$ cat src/rtl/fan_pkg.sv
// Shared types for the fan speed controller: operating states and the
// width helper used to size the level bus.
package fan_pkg;

  typedef enum logic [1:0] {
    OFF   = 2'd0,
    RUN   = 2'd1,
    SLEEP = 2'd2
  } fan_state_e;

  function automatic int level_width(input int levels);
    return $clog2(levels + 1);
  endfunction

endpackage

$ cat src/rtl/fan_level_ctrl_btn_repeat.sv
// Edge detection plus hold-to-repeat for one speed button.
// Emits a one-cycle step on the press edge and on each repeat tick.
module btn_repeat #(
  parameter int REPEAT_DLY = 50_000_000,
  parameter int REPEAT_PER = 12_500_000
) (
  input  logic clk,
  input  logic rst,
  input  logic btn,
  input  logic other_btn,
  input  logic enable,
  output logic step
);

  localparam int CNT_MAX = (REPEAT_DLY > REPEAT_PER) ? REPEAT_DLY : REPEAT_PER;
  localparam int CW      = (CNT_MAX > 1) ? $clog2(CNT_MAX) : 1;
  localparam logic [CW-1:0] DLY_LAST = CW'(REPEAT_DLY - 1);
  localparam logic [CW-1:0] PER_LAST = CW'(REPEAT_PER - 1);

  logic          btn_q, btn_d;
  logic [CW-1:0] cnt_q, cnt_d;
  logic          dly_q, dly_d;
  logic          press;
  logic          solo;

  assign press = btn && !btn_q;
  assign solo  = btn && !other_btn && enable;

  always_ff @(posedge clk or posedge rst) begin
    if (rst) begin
      btn_q <= 1'b0;
      cnt_q <= '0;
      dly_q <= 1'b1;
    end else begin
      btn_q <= btn_d;
      cnt_q <= cnt_d;
      dly_q <= dly_d;
    end
  end

  // cnt_q holds edges elapsed since the last step; dly_q marks the long first gap
  always_comb begin
    btn_d = btn;
    cnt_d = cnt_q;
    dly_d = dly_q;
    step  = 1'b0;
    if (!solo) begin
      cnt_d = '0;
      dly_d = 1'b1;
    end else if (press) begin
      step  = 1'b1;
      cnt_d = '0;
      dly_d = 1'b1;
    end else if (dly_q ? (cnt_q == DLY_LAST) : (cnt_q == PER_LAST)) begin
      step  = 1'b1;
      cnt_d = '0;
      dly_d = 1'b0;
    end else begin
      cnt_d = cnt_q + CW'(1);
    end
  end

endmodule

$ cat src/rtl/fan_level_ctrl.sv
// Fan speed controller: power/up/down/sleep buttons drive OFF/RUN/SLEEP and a level bar.
// Sleep timer is built only when FAN_LEVEL_CTRL_SLEEP_EN is defined.
module fan_level_ctrl
  import fan_pkg::*;
#(
  parameter int          LEVELS       = 7,
  parameter int          INIT_LEVEL   = 1,
  parameter int          REPEAT_DLY   = 50_000_000,
  parameter int          REPEAT_PER   = 12_500_000,
  parameter logic [31:0] SLEEP_CYCLES = 32'd3_000_000_000
) (
  input  logic                             clk,
  input  logic                             rst,
  input  logic                             power_btn,
  input  logic                             up_btn,
  input  logic                             down_btn,
  input  logic                             sleep_btn,
  output logic [level_width(LEVELS)-1:0]   level,
  output logic [LEVELS-1:0]                bar,
  output logic                             fan_on,
  output logic                             sleep_active
);

  localparam int LW = level_width(LEVELS);
  localparam logic [LW-1:0] MAX_LVL  = LW'(LEVELS);
  localparam logic [LW-1:0] MIN_LVL  = LW'(1);
  localparam logic [LW-1:0] INIT_LVL = LW'(INIT_LEVEL);

  fan_state_e        state_q, state_d;
  logic [LW-1:0]     mem_q, mem_d;
  logic [LW-1:0]     level_q, level_d;
  logic [LEVELS-1:0] bar_q, bar_d;
  logic              fan_on_q, fan_on_d;
  logic              sleep_active_q, sleep_active_d;
  logic              power_prev_q, power_prev_d;
  logic              power_press;
  logic              running;
  logic              step_ok;
  logic              up_step, down_step;

  assign power_press = power_btn && !power_prev_q;
  assign running     = (state_q != OFF);

  btn_repeat #(
    .REPEAT_DLY (REPEAT_DLY),
    .REPEAT_PER (REPEAT_PER)
  ) u_up_repeat (
    .clk       (clk),
    .rst       (rst),
    .btn       (up_btn),
    .other_btn (down_btn),
    .enable    (running),
    .step      (up_step)
  );

  btn_repeat #(
    .REPEAT_DLY (REPEAT_DLY),
    .REPEAT_PER (REPEAT_PER)
  ) u_down_repeat (
    .clk       (clk),
    .rst       (rst),
    .btn       (down_btn),
    .other_btn (up_btn),
    .enable    (running),
    .step      (down_step)
  );

`ifdef FAN_LEVEL_CTRL_SLEEP_EN
  logic        sleep_prev_q, sleep_prev_d;
  logic        sleep_press;
  logic [31:0] sleep_cnt_q, sleep_cnt_d;

  assign sleep_press = sleep_btn && !sleep_prev_q;

  always_ff @(posedge clk or posedge rst) begin
    if (rst) begin
      sleep_prev_q <= 1'b0;
      sleep_cnt_q  <= '0;
    end else begin
      sleep_prev_q <= sleep_prev_d;
      sleep_cnt_q  <= sleep_cnt_d;
    end
  end
`else
  logic unused_sleep_btn;
  assign unused_sleep_btn = sleep_btn;
`endif

  always_ff @(posedge clk or posedge rst) begin
    if (rst) begin
      state_q        <= OFF;
      mem_q          <= INIT_LVL;
      level_q        <= '0;
      bar_q          <= '0;
      fan_on_q       <= 1'b0;
      sleep_active_q <= 1'b0;
      power_prev_q   <= 1'b0;
    end else begin
      state_q        <= state_d;
      mem_q          <= mem_d;
      level_q        <= level_d;
      bar_q          <= bar_d;
      fan_on_q       <= fan_on_d;
      sleep_active_q <= sleep_active_d;
      power_prev_q   <= power_prev_d;
    end
  end

  // Outputs are derived from the next state so a press shows up right after its edge
  always_comb begin
    state_d      = state_q;
    mem_d        = mem_q;
    power_prev_d = power_btn;
    step_ok      = running && !power_press;
`ifdef FAN_LEVEL_CTRL_SLEEP_EN
    sleep_prev_d = sleep_btn;
    sleep_cnt_d  = sleep_cnt_q;
`endif

    if (step_ok && up_step && (mem_q < MAX_LVL)) begin
      mem_d = mem_q + LW'(1);
    end else if (step_ok && down_step && (mem_q > MIN_LVL)) begin
      mem_d = mem_q - LW'(1);
    end

    case (state_q)
      OFF: begin
        if (power_press) state_d = RUN;
      end
      RUN: begin
        if (power_press) begin
          state_d = OFF;
`ifdef FAN_LEVEL_CTRL_SLEEP_EN
        end else if (sleep_press) begin
          state_d     = SLEEP;
          sleep_cnt_d = SLEEP_CYCLES - 32'd1;
`endif
        end
      end
      SLEEP: begin
`ifdef FAN_LEVEL_CTRL_SLEEP_EN
        if (power_press) begin
          state_d     = OFF;
          sleep_cnt_d = '0;
        end else if (sleep_press) begin
          state_d     = RUN;
          sleep_cnt_d = '0;
        end else if (sleep_cnt_q == 32'd0) begin
          state_d = OFF;
        end else begin
          sleep_cnt_d = sleep_cnt_q - 32'd1;
        end
`else
        state_d = OFF;
`endif
      end
      default: state_d = OFF;
    endcase

    level_d        = (state_d == OFF) ? '0 : mem_d;
    fan_on_d       = (state_d != OFF);
    sleep_active_d = (state_d == SLEEP);
    bar_d          = '0;
    for (int i = 0; i < LEVELS; i++) begin
      bar_d[i] = fan_on_d && (int'(level_d) > i);
    end
  end

  assign level        = level_q;
  assign bar          = bar_q;
  assign fan_on       = fan_on_q;
  assign sleep_active = sleep_active_q;

endmodule

$ cat config.mk
export PLATFORM = asap7
export DESIGN_NAME = fan_level_ctrl
export DESIGN_NICKNAME = d
export VERILOG_FILES = /design/src/rtl/fan_pkg.sv /design/src/rtl/fan_level_ctrl_btn_repeat.sv /design/src/rtl/fan_level_ctrl.sv
export SDC_FILE = /design/constraint.sdc
export NUM_CORES = 1
export LEC_CHECK = 0
export ABC_AREA = 1
export BUFFER_PORTS_ARGS = -buffer_cell BUFx2_ASAP7_75t_R
export CELL_PAD_IN_SITES_DETAIL_PLACEMENT = 0
export CELL_PAD_IN_SITES_GLOBAL_PLACEMENT = 1
export CORE_ASPECT_RATIO = 1.25
export CORE_MARGIN = 1
export CORE_UTILIZATION = 50
export CORNER = BC
export CTS_CLUSTER_SIZE = 16
export DETAILED_ROUTE_END_ITERATION = 16
export MAX_ROUTING_LAYER = M5
export PLACE_DENSITY = 0.81
export SETUP_SLACK_MARGIN = 20.0
export SLEW_MARGIN = 10
export SYNTH_ARGS = -nofsm -noshare
export SYNTH_HDL_FRONTEND = slang
export SYNTH_SLANG_ARGS = --single-unit
$ cat constraint.sdc
# times in ps, capacitances in fF
create_clock -name clk -period 240 [get_ports clk]
set_input_delay 24 -clock clk [delete_from_list [all_inputs] [get_ports clk]]
set_output_delay 24 -clock clk [all_outputs]
set_load 5 [all_outputs]
$ cat asap7_excerpts/config.mk
# Excerpt of asap7/config.mk
# The design's config.mk overrides what is set with ?=.
export DONT_USE_CELLS          = *x1p*_ASAP7* *xp*_ASAP7*
export DONT_USE_CELLS          += SDF* ICG*
export IO_PLACER_H             ?= M4
export IO_PLACER_V             ?= M5
export MIN_ROUTING_LAYER       ?= M2
export MIN_CLK_ROUTING_LAYER   ?= M4
export MAX_ROUTING_LAYER       ?= M7
$ cat asap7_excerpts/tech.lef
# Excerpt of asap7/lef/asap7_tech_1x_201209.lef
LAYER M2
  TYPE ROUTING ;
  DIRECTION HORIZONTAL ;
  WIDTH 0.018 ;
  PITCH 0.045 0.036 ;
END M2
LAYER M3
  TYPE ROUTING ;
  DIRECTION VERTICAL ;
  PITCH 0.036 ;
  WIDTH 0.018 ;
END M3
LAYER M4
  TYPE ROUTING ;
  DIRECTION HORIZONTAL ;
  PITCH 0.048 ;
  WIDTH 0.024 ;
END M4
LAYER M5
  TYPE ROUTING ;
  DIRECTION VERTICAL ;
  PITCH 0.048 ;
  WIDTH 0.024 ;
END M5
LAYER M6
  TYPE ROUTING ;
  DIRECTION HORIZONTAL ;
  PITCH 0.064 ;
  WIDTH 0.032 ;
END M6
LAYER M7
  TYPE ROUTING ;
  DIRECTION VERTICAL ;
  PITCH 0.064 ;
  WIDTH 0.032 ;
  TYPE ROUTING ;
  DIRECTION VERTICAL ;
END M7
# Excerpt of asap7/lef/asap7sc7p5t_28_R_1x_220121a.lef
SITE asap7sc7p5t
  CLASS CORE ;
  SIZE 0.054 BY 0.270 ;
END asap7sc7p5t
$ cat asap7_excerpts/setRC.tcl
# Excerpt of asap7/setRC.tcl
# kohm/um and fF/um, for estimates until the routed wires are extracted.
set_layer_rc -layer M2 -resistance 4.62311E-02 -capacitance 1.84542E-01
set_layer_rc -layer M3 -resistance 3.63251E-02 -capacitance 1.53955E-01
set_layer_rc -layer M4 -resistance 2.03083E-02 -capacitance 1.89434E-01
set_layer_rc -layer M5 -resistance 1.93005E-02 -capacitance 1.71593E-01
set_layer_rc -layer M6 -resistance 1.18619E-02 -capacitance 1.76146E-01
set_layer_rc -layer M7 -resistance 1.25311E-02 -capacitance 1.47030E-01
set_wire_rc -signal -resistance 3.23151E-02 -capacitance 1.73323E-01
set_wire_rc -clock -resistance 5.13971E-02 -capacitance 1.44549E-01
$ cat asap7_excerpts/cells.lib
/* Parts of the Liberty data used for synthesis and timing (excerpt, values as in the source). It
   holds, for a selection of cell families, the type with the most total area after synthesis. It
   also covers part of the worst setup path after synthesis. Some of that path's arcs have their
   delay table, in full. Units and nominal conditions, the same in each file, are given once.
   Everything else is left out. */
/* asap7/lib/NLDM/asap7sc7p5t_SIMPLE_RVT_FF_nldm_211120.lib.gz */
library (asap7sc7p5t_SIMPLE_RVT_FF_nldm_250407) {
  delay_model : table_lookup;
  capacitive_load_unit (1,ff);
  leakage_power_unit : "1pW";
  time_unit : "1ps";
  voltage_unit : "1V";
  nom_temperature : 0;
  nom_voltage : 0.77;
  operating_conditions (FF_0.77_0) {
    process : 1;
    temperature : 0;
    voltage : 0.77;
  }
  lu_table_template (delay_template_7x7) {
    variable_1 : input_net_transition;
    variable_2 : total_output_net_capacitance;
  }
  cell (AND3x1_ASAP7_75t_R) {
    area : 0.08748;
    cell_leakage_power : 64.4823;
    leakage_power () {
      value : 64.4823;
    }
    pin (Y) {
      direction : output;
      function : "(A * B * C)";
      max_capacitance : 46.08;
    }
    pin (A) {
      direction : input;
      capacitance : 0.653322;
    }
    pin (B) {
      direction : input;
      capacitance : 0.612447;
    }
    pin (C) {
      direction : input;
      capacitance : 0.645417;
    }
  }
  cell (AND3x4_ASAP7_75t_R) {
    area : 0.20412;
    pin (Y) {
      direction : output;
      function : "(A * B * C)";
      max_capacitance : 184.32;
      timing () {
        related_pin : "A";
        timing_sense : positive_unate;
        timing_type : combinational;
        cell_rise (delay_template_7x7) {
          index_1 ("5, 10, 20, 40, 80, 160, 320");
          index_2 ("2.88, 5.76, 11.52, 23.04, 46.08, 92.16, 184.32");
          values ( \
            "18.9065, 21.8589, 26.7602, 35.2438, 51.022, 81.8469, 143.226", \
            "20.2761, 23.2272, 28.1232, 36.6286, 52.4009, 83.2264, 144.614", \
            "23.0439, 25.983, 30.875, 39.3872, 55.1489, 85.9878, 147.382", \
            "27.0469, 30.0486, 35.0354, 43.6257, 59.4496, 90.2927, 151.679", \
            "32.3535, 35.3465, 40.248, 48.8998, 64.9084, 95.8745, 157.243", \
            "38.8593, 41.9975, 46.9756, 55.6228, 71.5328, 102.585, 164.145", \
            "46.1442, 49.6408, 55.0123, 63.7423, 79.6417, 110.528, 172.115" \
          );
        }
      }
    }
    pin (A) {
      direction : input;
      capacitance : 1.08526;
    }
    pin (B) {
      direction : input;
      capacitance : 1.04071;
    }
    pin (C) {
      direction : input;
      capacitance : 1.07619;
    }
  }
  cell (NAND2x1_ASAP7_75t_R) {
    area : 0.08748;
    cell_leakage_power : 73.0228;
    leakage_power () {
      value : 73.0228;
    }
    pin (Y) {
      direction : output;
      function : "(!A) + (!B)";
      max_capacitance : 46.08;
    }
    pin (A) {
      direction : input;
      capacitance : 1.07898;
    }
    pin (B) {
      direction : input;
      capacitance : 1.08055;
    }
  }
  cell (NAND2x2_ASAP7_75t_R) {
    area : 0.1458;
    pin (Y) {
      direction : output;
      function : "(!A) + (!B)";
      max_capacitance : 92.16;
      timing () {
        related_pin : "B";
        timing_sense : negative_unate;
        timing_type : combinational;
        cell_fall (delay_template_7x7) {
          index_1 ("5, 10, 20, 40, 80, 160, 320");
          index_2 ("1.44, 2.88, 5.76, 11.52, 23.04, 46.08, 92.16");
          values ( \
            "5.19586, 6.74077, 9.7204, 15.5943, 27.2733, 50.5912, 97.2108", \
            "6.33679, 8.18775, 11.2237, 17.1119, 28.8092, 52.1383, 98.758", \
            "7.66387, 10.1078, 13.9841, 20.1783, 31.9038, 55.2383, 101.869", \
            "9.16517, 12.4305, 17.5801, 25.558, 38.0818, 61.4642, 108.167", \
            "10.6479, 14.888, 21.7986, 32.4248, 48.6971, 73.8867, 120.57", \
            "11.4928, 17.1735, 26.2761, 40.5253, 62.1803, 94.8745, 145.462", \
            "10.3385, 17.9382, 30.049, 48.7805, 77.8976, 121.511, 187.362" \
          );
        }
      }
    }
    pin (A) {
      direction : input;
      capacitance : 2.09909;
    }
    pin (B) {
      direction : input;
      capacitance : 2.22176;
    }
  }
  cell (NOR2x1_ASAP7_75t_R) {
    area : 0.08748;
    cell_leakage_power : 45.8729;
    leakage_power () {
      value : 45.8729;
    }
    pin (Y) {
      direction : output;
      function : "(!A * !B)";
      max_capacitance : 46.08;
      timing () {
        related_pin : "B";
        timing_sense : negative_unate;
        timing_type : combinational;
        cell_rise (delay_template_7x7) {
          index_1 ("5, 10, 20, 40, 80, 160, 320");
          index_2 ("0.72, 1.44, 2.88, 5.76, 11.52, 23.04, 46.08");
          values ( \
            "5.97304, 7.93538, 11.7201, 19.1487, 33.8854, 63.3077, 122.093", \
            "7.35075, 9.4301, 13.2457, 20.7021, 35.4657, 64.9064, 123.721", \
            "9.11875, 11.9025, 16.3684, 23.8618, 38.6546, 68.128, 126.977", \
            "11.4874, 15.1058, 20.9371, 30.0901, 45.1159, 74.5354, 133.43", \
            "14.5919, 19.3293, 27.0275, 39.0425, 57.5385, 87.6138, 146.398", \
            "18.7822, 24.9336, 34.8863, 50.7146, 75.1764, 112.421, 172.605", \
            "24.3169, 32.3296, 45.2711, 65.9873, 98.0907, 147.468, 222.148" \
          );
        }
      }
    }
    pin (A) {
      direction : input;
      capacitance : 1.08944;
    }
    pin (B) {
      direction : input;
      capacitance : 1.10419;
    }
  }
}
/* asap7/lib/NLDM/asap7sc7p5t_SEQ_RVT_FF_nldm_220123.lib */
library (asap7sc7p5t_SEQ_RVT_FF_nldm_220123) {
  cell (DFFASRHQNx1_ASAP7_75t_R) {
    area : 0.37908;
    leakage_power () {
      value : 190.671;
    }
    pin (QN) {
      direction : output;
      function : "IQN";
      max_capacitance : 46.08;
    }
    pin (CLK) {
      direction : input;
      capacitance : 0.503152;
    }
    pin (D) {
      direction : input;
      capacitance : 0.623429;
    }
    pin (RESETN) {
      direction : input;
      capacitance : 0.802909;
    }
    pin (SETN) {
      direction : input;
      capacitance : 1.16446;
    }
    ff (IQN,IQNN) {
      clear : "!SETN";
      clocked_on : "CLK";
      next_state : "!D";
      preset : "!RESETN";
    }
  }
}
======== The excerpt's cells in the synthesized netlist ========
cells by type
  library cell                   count  area of all instances (um^2)
  DFFASRHQNx1                    70     26.536
  NAND2x1                        68     5.949
  NOR2x1                         51     4.461
  AND3x1                         49     4.287
  NAND2x2                        7      1.021
  AND3x4                         1      0.204
  types not in the excerpt (24)  219    19.829
  all cells                      465    62.286

======== Cell delays on the worst setup path before layout ========
Ideal clock, no wire load.
start of the path
  path type ............................... reg2reg
  clock arrival at the launching flip-flop .. 0.0 ps
arc by arc
  library cell  arc        transitions   input transition (ps)  load (fF)  arc delay (ps)
  DFFASRHQNx1   CLK -> QN  rise -> fall  0.0                    4.41       50.3
  OR4x1         A -> Y     fall -> fall  34.1                   2.78       36.3
  NOR2x1        B -> Y     fall -> rise  20.7                   2.78       16.2
  AND3x4        A -> Y     rise -> rise  22.0                   3.98       24.6
  NAND2x2       B -> Y     rise -> fall  12.2                   8.96       15.1
  NOR2x2        B -> Y     fall -> rise  25.1                   6.50       18.7
  INVx2         A -> Y     rise -> fall  26.0                   1.82       8.4
  OR2x2         B -> Y     fall -> fall  10.2                   2.23       19.1
  AND2x2        A -> Y     fall -> fall  10.0                   2.11       17.5
  NOR2x2        A -> Y     fall -> rise  9.4                    0.62       6.8
end of the path
  arrival time ............................ 213.1 ps
  required time ........................... 225.1 ps
  slack ................................... 12.1 ps

==> implementation parameters <==
Parameter                              Value

Drt
  Detailed-routing iteration count for the pre-antenna-repair pass    3
  Via count    4175
  Drt total wl    1.07 mm
  Average wire per cell in the routed design    1.48 µm
  Starting DRC count in detailed routing    66
  DRC violations left    0
  Post-DRT Antenna Nets    0
  Number of vias per cell    5.77

Cells and area
  ANT cells    0
  Share of cells above drive strength 1    29.7%
  Relative area change from synthesis to final layout    25.3%
  Number of nets in the layout    636
  Fill cells    675
  Final instance area    78.1 µm²

Synthesis
  Instance count of the mapped netlist    465
  Ys flop type    DFFASRHQNx1
  Library cell with the highest instance count after synthesis    INVx1
  Combined area of all synthesized cells    62.3 µm²
  Sequential element share of the synthesized area    42.6%
  Share of flip-flops with an asynchronous set or reset after synthesis    100%
  Synthesis Warnings    1
  Synth top area share    42.6%
  Post-synthesis average cell area    0.134 µm²
  Number of synthesized register bits    70
  Main area contributors after synthesis    DFFASRHQNx1 43%, NAND2x1 9.6%, NOR2x1 7.2%
  Biggest area consumer among synthesized cells    DFFASRHQNx1
  Yosys cell types    30
  Most instantiated cells after synthesis    74 x INVx1, 70 x DFFASRHQNx1, 68 x NAND2x1

Timing
  Slew Limit Fails    0
  Pin slew with the least headroom to its limit    118 ps
  RSZ-0062 raised after global routing    true
  Peak clock frequency supported by timing    4400 MHz
  Setup Viol. Count Final    0
  Worst rel slew slack    63.3%
  Worst setup skew after layout    3.18 ps
  Final TNS setup    0 ps
  Final worst path period share    94.6%
  Final hold violations    0
  Post-layout min period    227 ps

Floorplanning
  Initial core utilization    51.6%
  I/O Pins    18
  Die Outline Area    173 µm²
  Core Rows    45
  Vert. Die Dim    14.5 µm
  Die X-Extent    12.0 µm
  Floorplan Core Area    121 µm²

Power and ir drop
  Net switching power of the design    404 µW
  Seq pwr share    32.7%
  Gate power share    34.7%
  Power density cells    13500 nW/µm²
  Leakage power    0.0418 µW
  Cell-internal power    648 µW
  Fraction of power spent switching nets    38.4%
  Peak supply drop    0.00579 V
  Part of the total power dissipated in the clock network    32.6%
  Post-layout total power    1050 µW

Worst setup path
  Timing startpoint of the critical path    u_up_repeat.cnt_q[13]$_DFF_PP0_
  WP data arrival    260 ps
  Number of cell instances on the worst register-to-register path    11
  Reg2Reg Capture Point    bar[4]$_DFF_PP0_
  Type of the setup path with the least slack    reg -> reg
  R2R Setup Slk    13 ps
  Endpoint type of the worst setup path    flip-flop
  Reg-to-reg critical path startpoint    u_up_repeat.cnt_q[13]$_DFF_PP0_
  Highest net fanout along the worst path    5
  Data required time of the worst path    273 ps
  Critical path startpoint category    flip-flop

Clocking
  CTS Root Buffer Type    BUFx4
  Clk Latency, worst-skew pair    47 ps
  H-tree depth    3
  TritonCTS sink count    70
  Worst-case clock buffer depth    2
  Inserted Clock Buffers    9
  TritonCTS clock tree    built
  Clock edge transition at the registers on the reported setup and hold paths    18 ps

Worst hold path
  Min-Delay Path Depth    3
  Endpoint, Worst Hold    u_up_repeat.btn_q$_DFF_PP0_
  Min-Delay Startpoint    up_btn
  Tightest Hold Check Type    in -> reg

GRT
  Maximum number of pins on one net before global-route repair    35
  Overflow after GRT    0
  Number of global-route vias before repair    4077
  First-pass GRT wire length    1.84 mm
  Global-route usage over all layers    10.4%

Place
  Detailed Place HPWL    812 µm
  Gpl congestion    0.546
  Placed inst area    71.2 µm²
  Number of port buffers    15

Flow run
  Maximum capacitance violations    0

Run status
  Run status    complete, no violations
==> what timing repair did <==
action                                  CTS  global route
gates resized for setup                   7            12
pin swaps                                27            27
setup buffers                            24            16
endpoints found under the hold margin     3             1
endpoints found under the setup margin   36            44
hold buffers                              7             1
==> flip-flops by register name, summed over array words and instances (netlist names) <==
register and cells:
bar 6, fan_on 1, level 3, mem_q 3, power_prev_q 1, u_down_repeat.btn_q 1, u_down_repeat.cnt_q 26, u_down_repeat.dly_q 1
u_up_repeat.btn_q 1, u_up_repeat.cnt_q 26, u_up_repeat.dly_q 1
==> power by group through the flow <==
stage               registers [µW]  clock network, µW  logic (µW)
global placement               352                  0         341
global route                   346                359         381
CTS                            344                346         359
floorplan                      353                  0         280
finish                         344                343         365
detailed placement             353                  0         342
==> layer usage <==
layer	up-vias	global-route usage [%]	routed length (µm)
M2	2343	15.8	388
M7	-	-	0
M1	1718	-	-
M4	24	1.51	35
M6	0	-	0
M5	0	2.06	20
M3	90	18.9	628
==> kinds of logic after synthesis <==
family                 count (synthesis)  share of synthesized area [%]
other                                  2                          0.140
AND/OR/NAND/NOR                      243                           39.2
flip-flops                            70                           42.6
AO/OA/AOI/OAI                         55                           9.57
XOR/XNOR                               5                           1.29
buffers and inverters                 90                           7.16
==> critical path, stage by stage (launching register included) <==
cell and delay [ps]:
DFFASRHQNx1 53, NOR2x2 15, INVx2 10, NOR3x1 10, NAND2x1 17, NOR2x2 11
AOI21x1 21, NOR2x2 18, AOI21x1 14, OAI21x1 13, BUFx6f 19, AOI21x1 9
==> layout by cell type, fill, tap and decap left out, types with 14 or more instances in the layout <==
| master | instances |
|---|---|
| DFFASRHQNx1 | 70 |
| TIEHIx1 | 70 |
| INVx1 | 67 |
| NAND2x1 | 66 |
| BUFx3 | 62 |
| NOR2x1 | 48 |
| AND3x1 | 48 |
| BUFx2 | 23 |
| NOR2x2 | 18 |
| AOI21x1 | 17 |
| OAI21x1 | 16 |
| INVx2 | 14 |
==> cell type report <==
cell class | count | area [µm²] | area share [%]
inverters | 82 | 3.82 | 4.89
clock buffers | 13 | 1.74 | 2.22
well taps | 90 | 2.62 | 3.36
multi-input cells | 303 | 31.9 | 40.8
tie cells | 71 | 3.11 | 3.98
clock inverters | 2 | 0.146 | 0.187
repair buffers | 93 | 8.24 | 10.6
flip-flops and latches | 70 | 26.5 | 34.0
==> how the worst max path moves through the flow <==
stage	endpoint	slack, ps	depth (start not counted)
global placement	bar[0]$_DFF_PP0_	10	10
detailed placement	bar[0]$_DFF_PP0_	8	10
floorplan	u_up_repeat.cnt_q[25]$_DFF_PP0_	14	9
global route	bar[4]$_DFF_PP0_	5	12
finish	bar[4]$_DFF_PP0_	13	11
CTS	bar[4]$_DFF_PP0_	10	11
==> stage by stage <==
| step | util [%] | setup WS (ps) | instances | hold WS, ps |
|---|---|---|---|---|
| floorplan | - | 14.0 | 534 | 14.0 |
| global placement | 58.9 | 10.4 | 661 | 26.3 |
| detailed placement | 58.9 | 7.79 | 661 | 26.5 |
| CTS | 63.0 | 10.4 | 707 | 2.99 |
| global route | 64.7 | 4.50 | 724 | 3.21 |
| finish | 64.7 | 12.9 | 724 | 6.48 |
No activity file was read; power rests on OpenSTA's default activity.
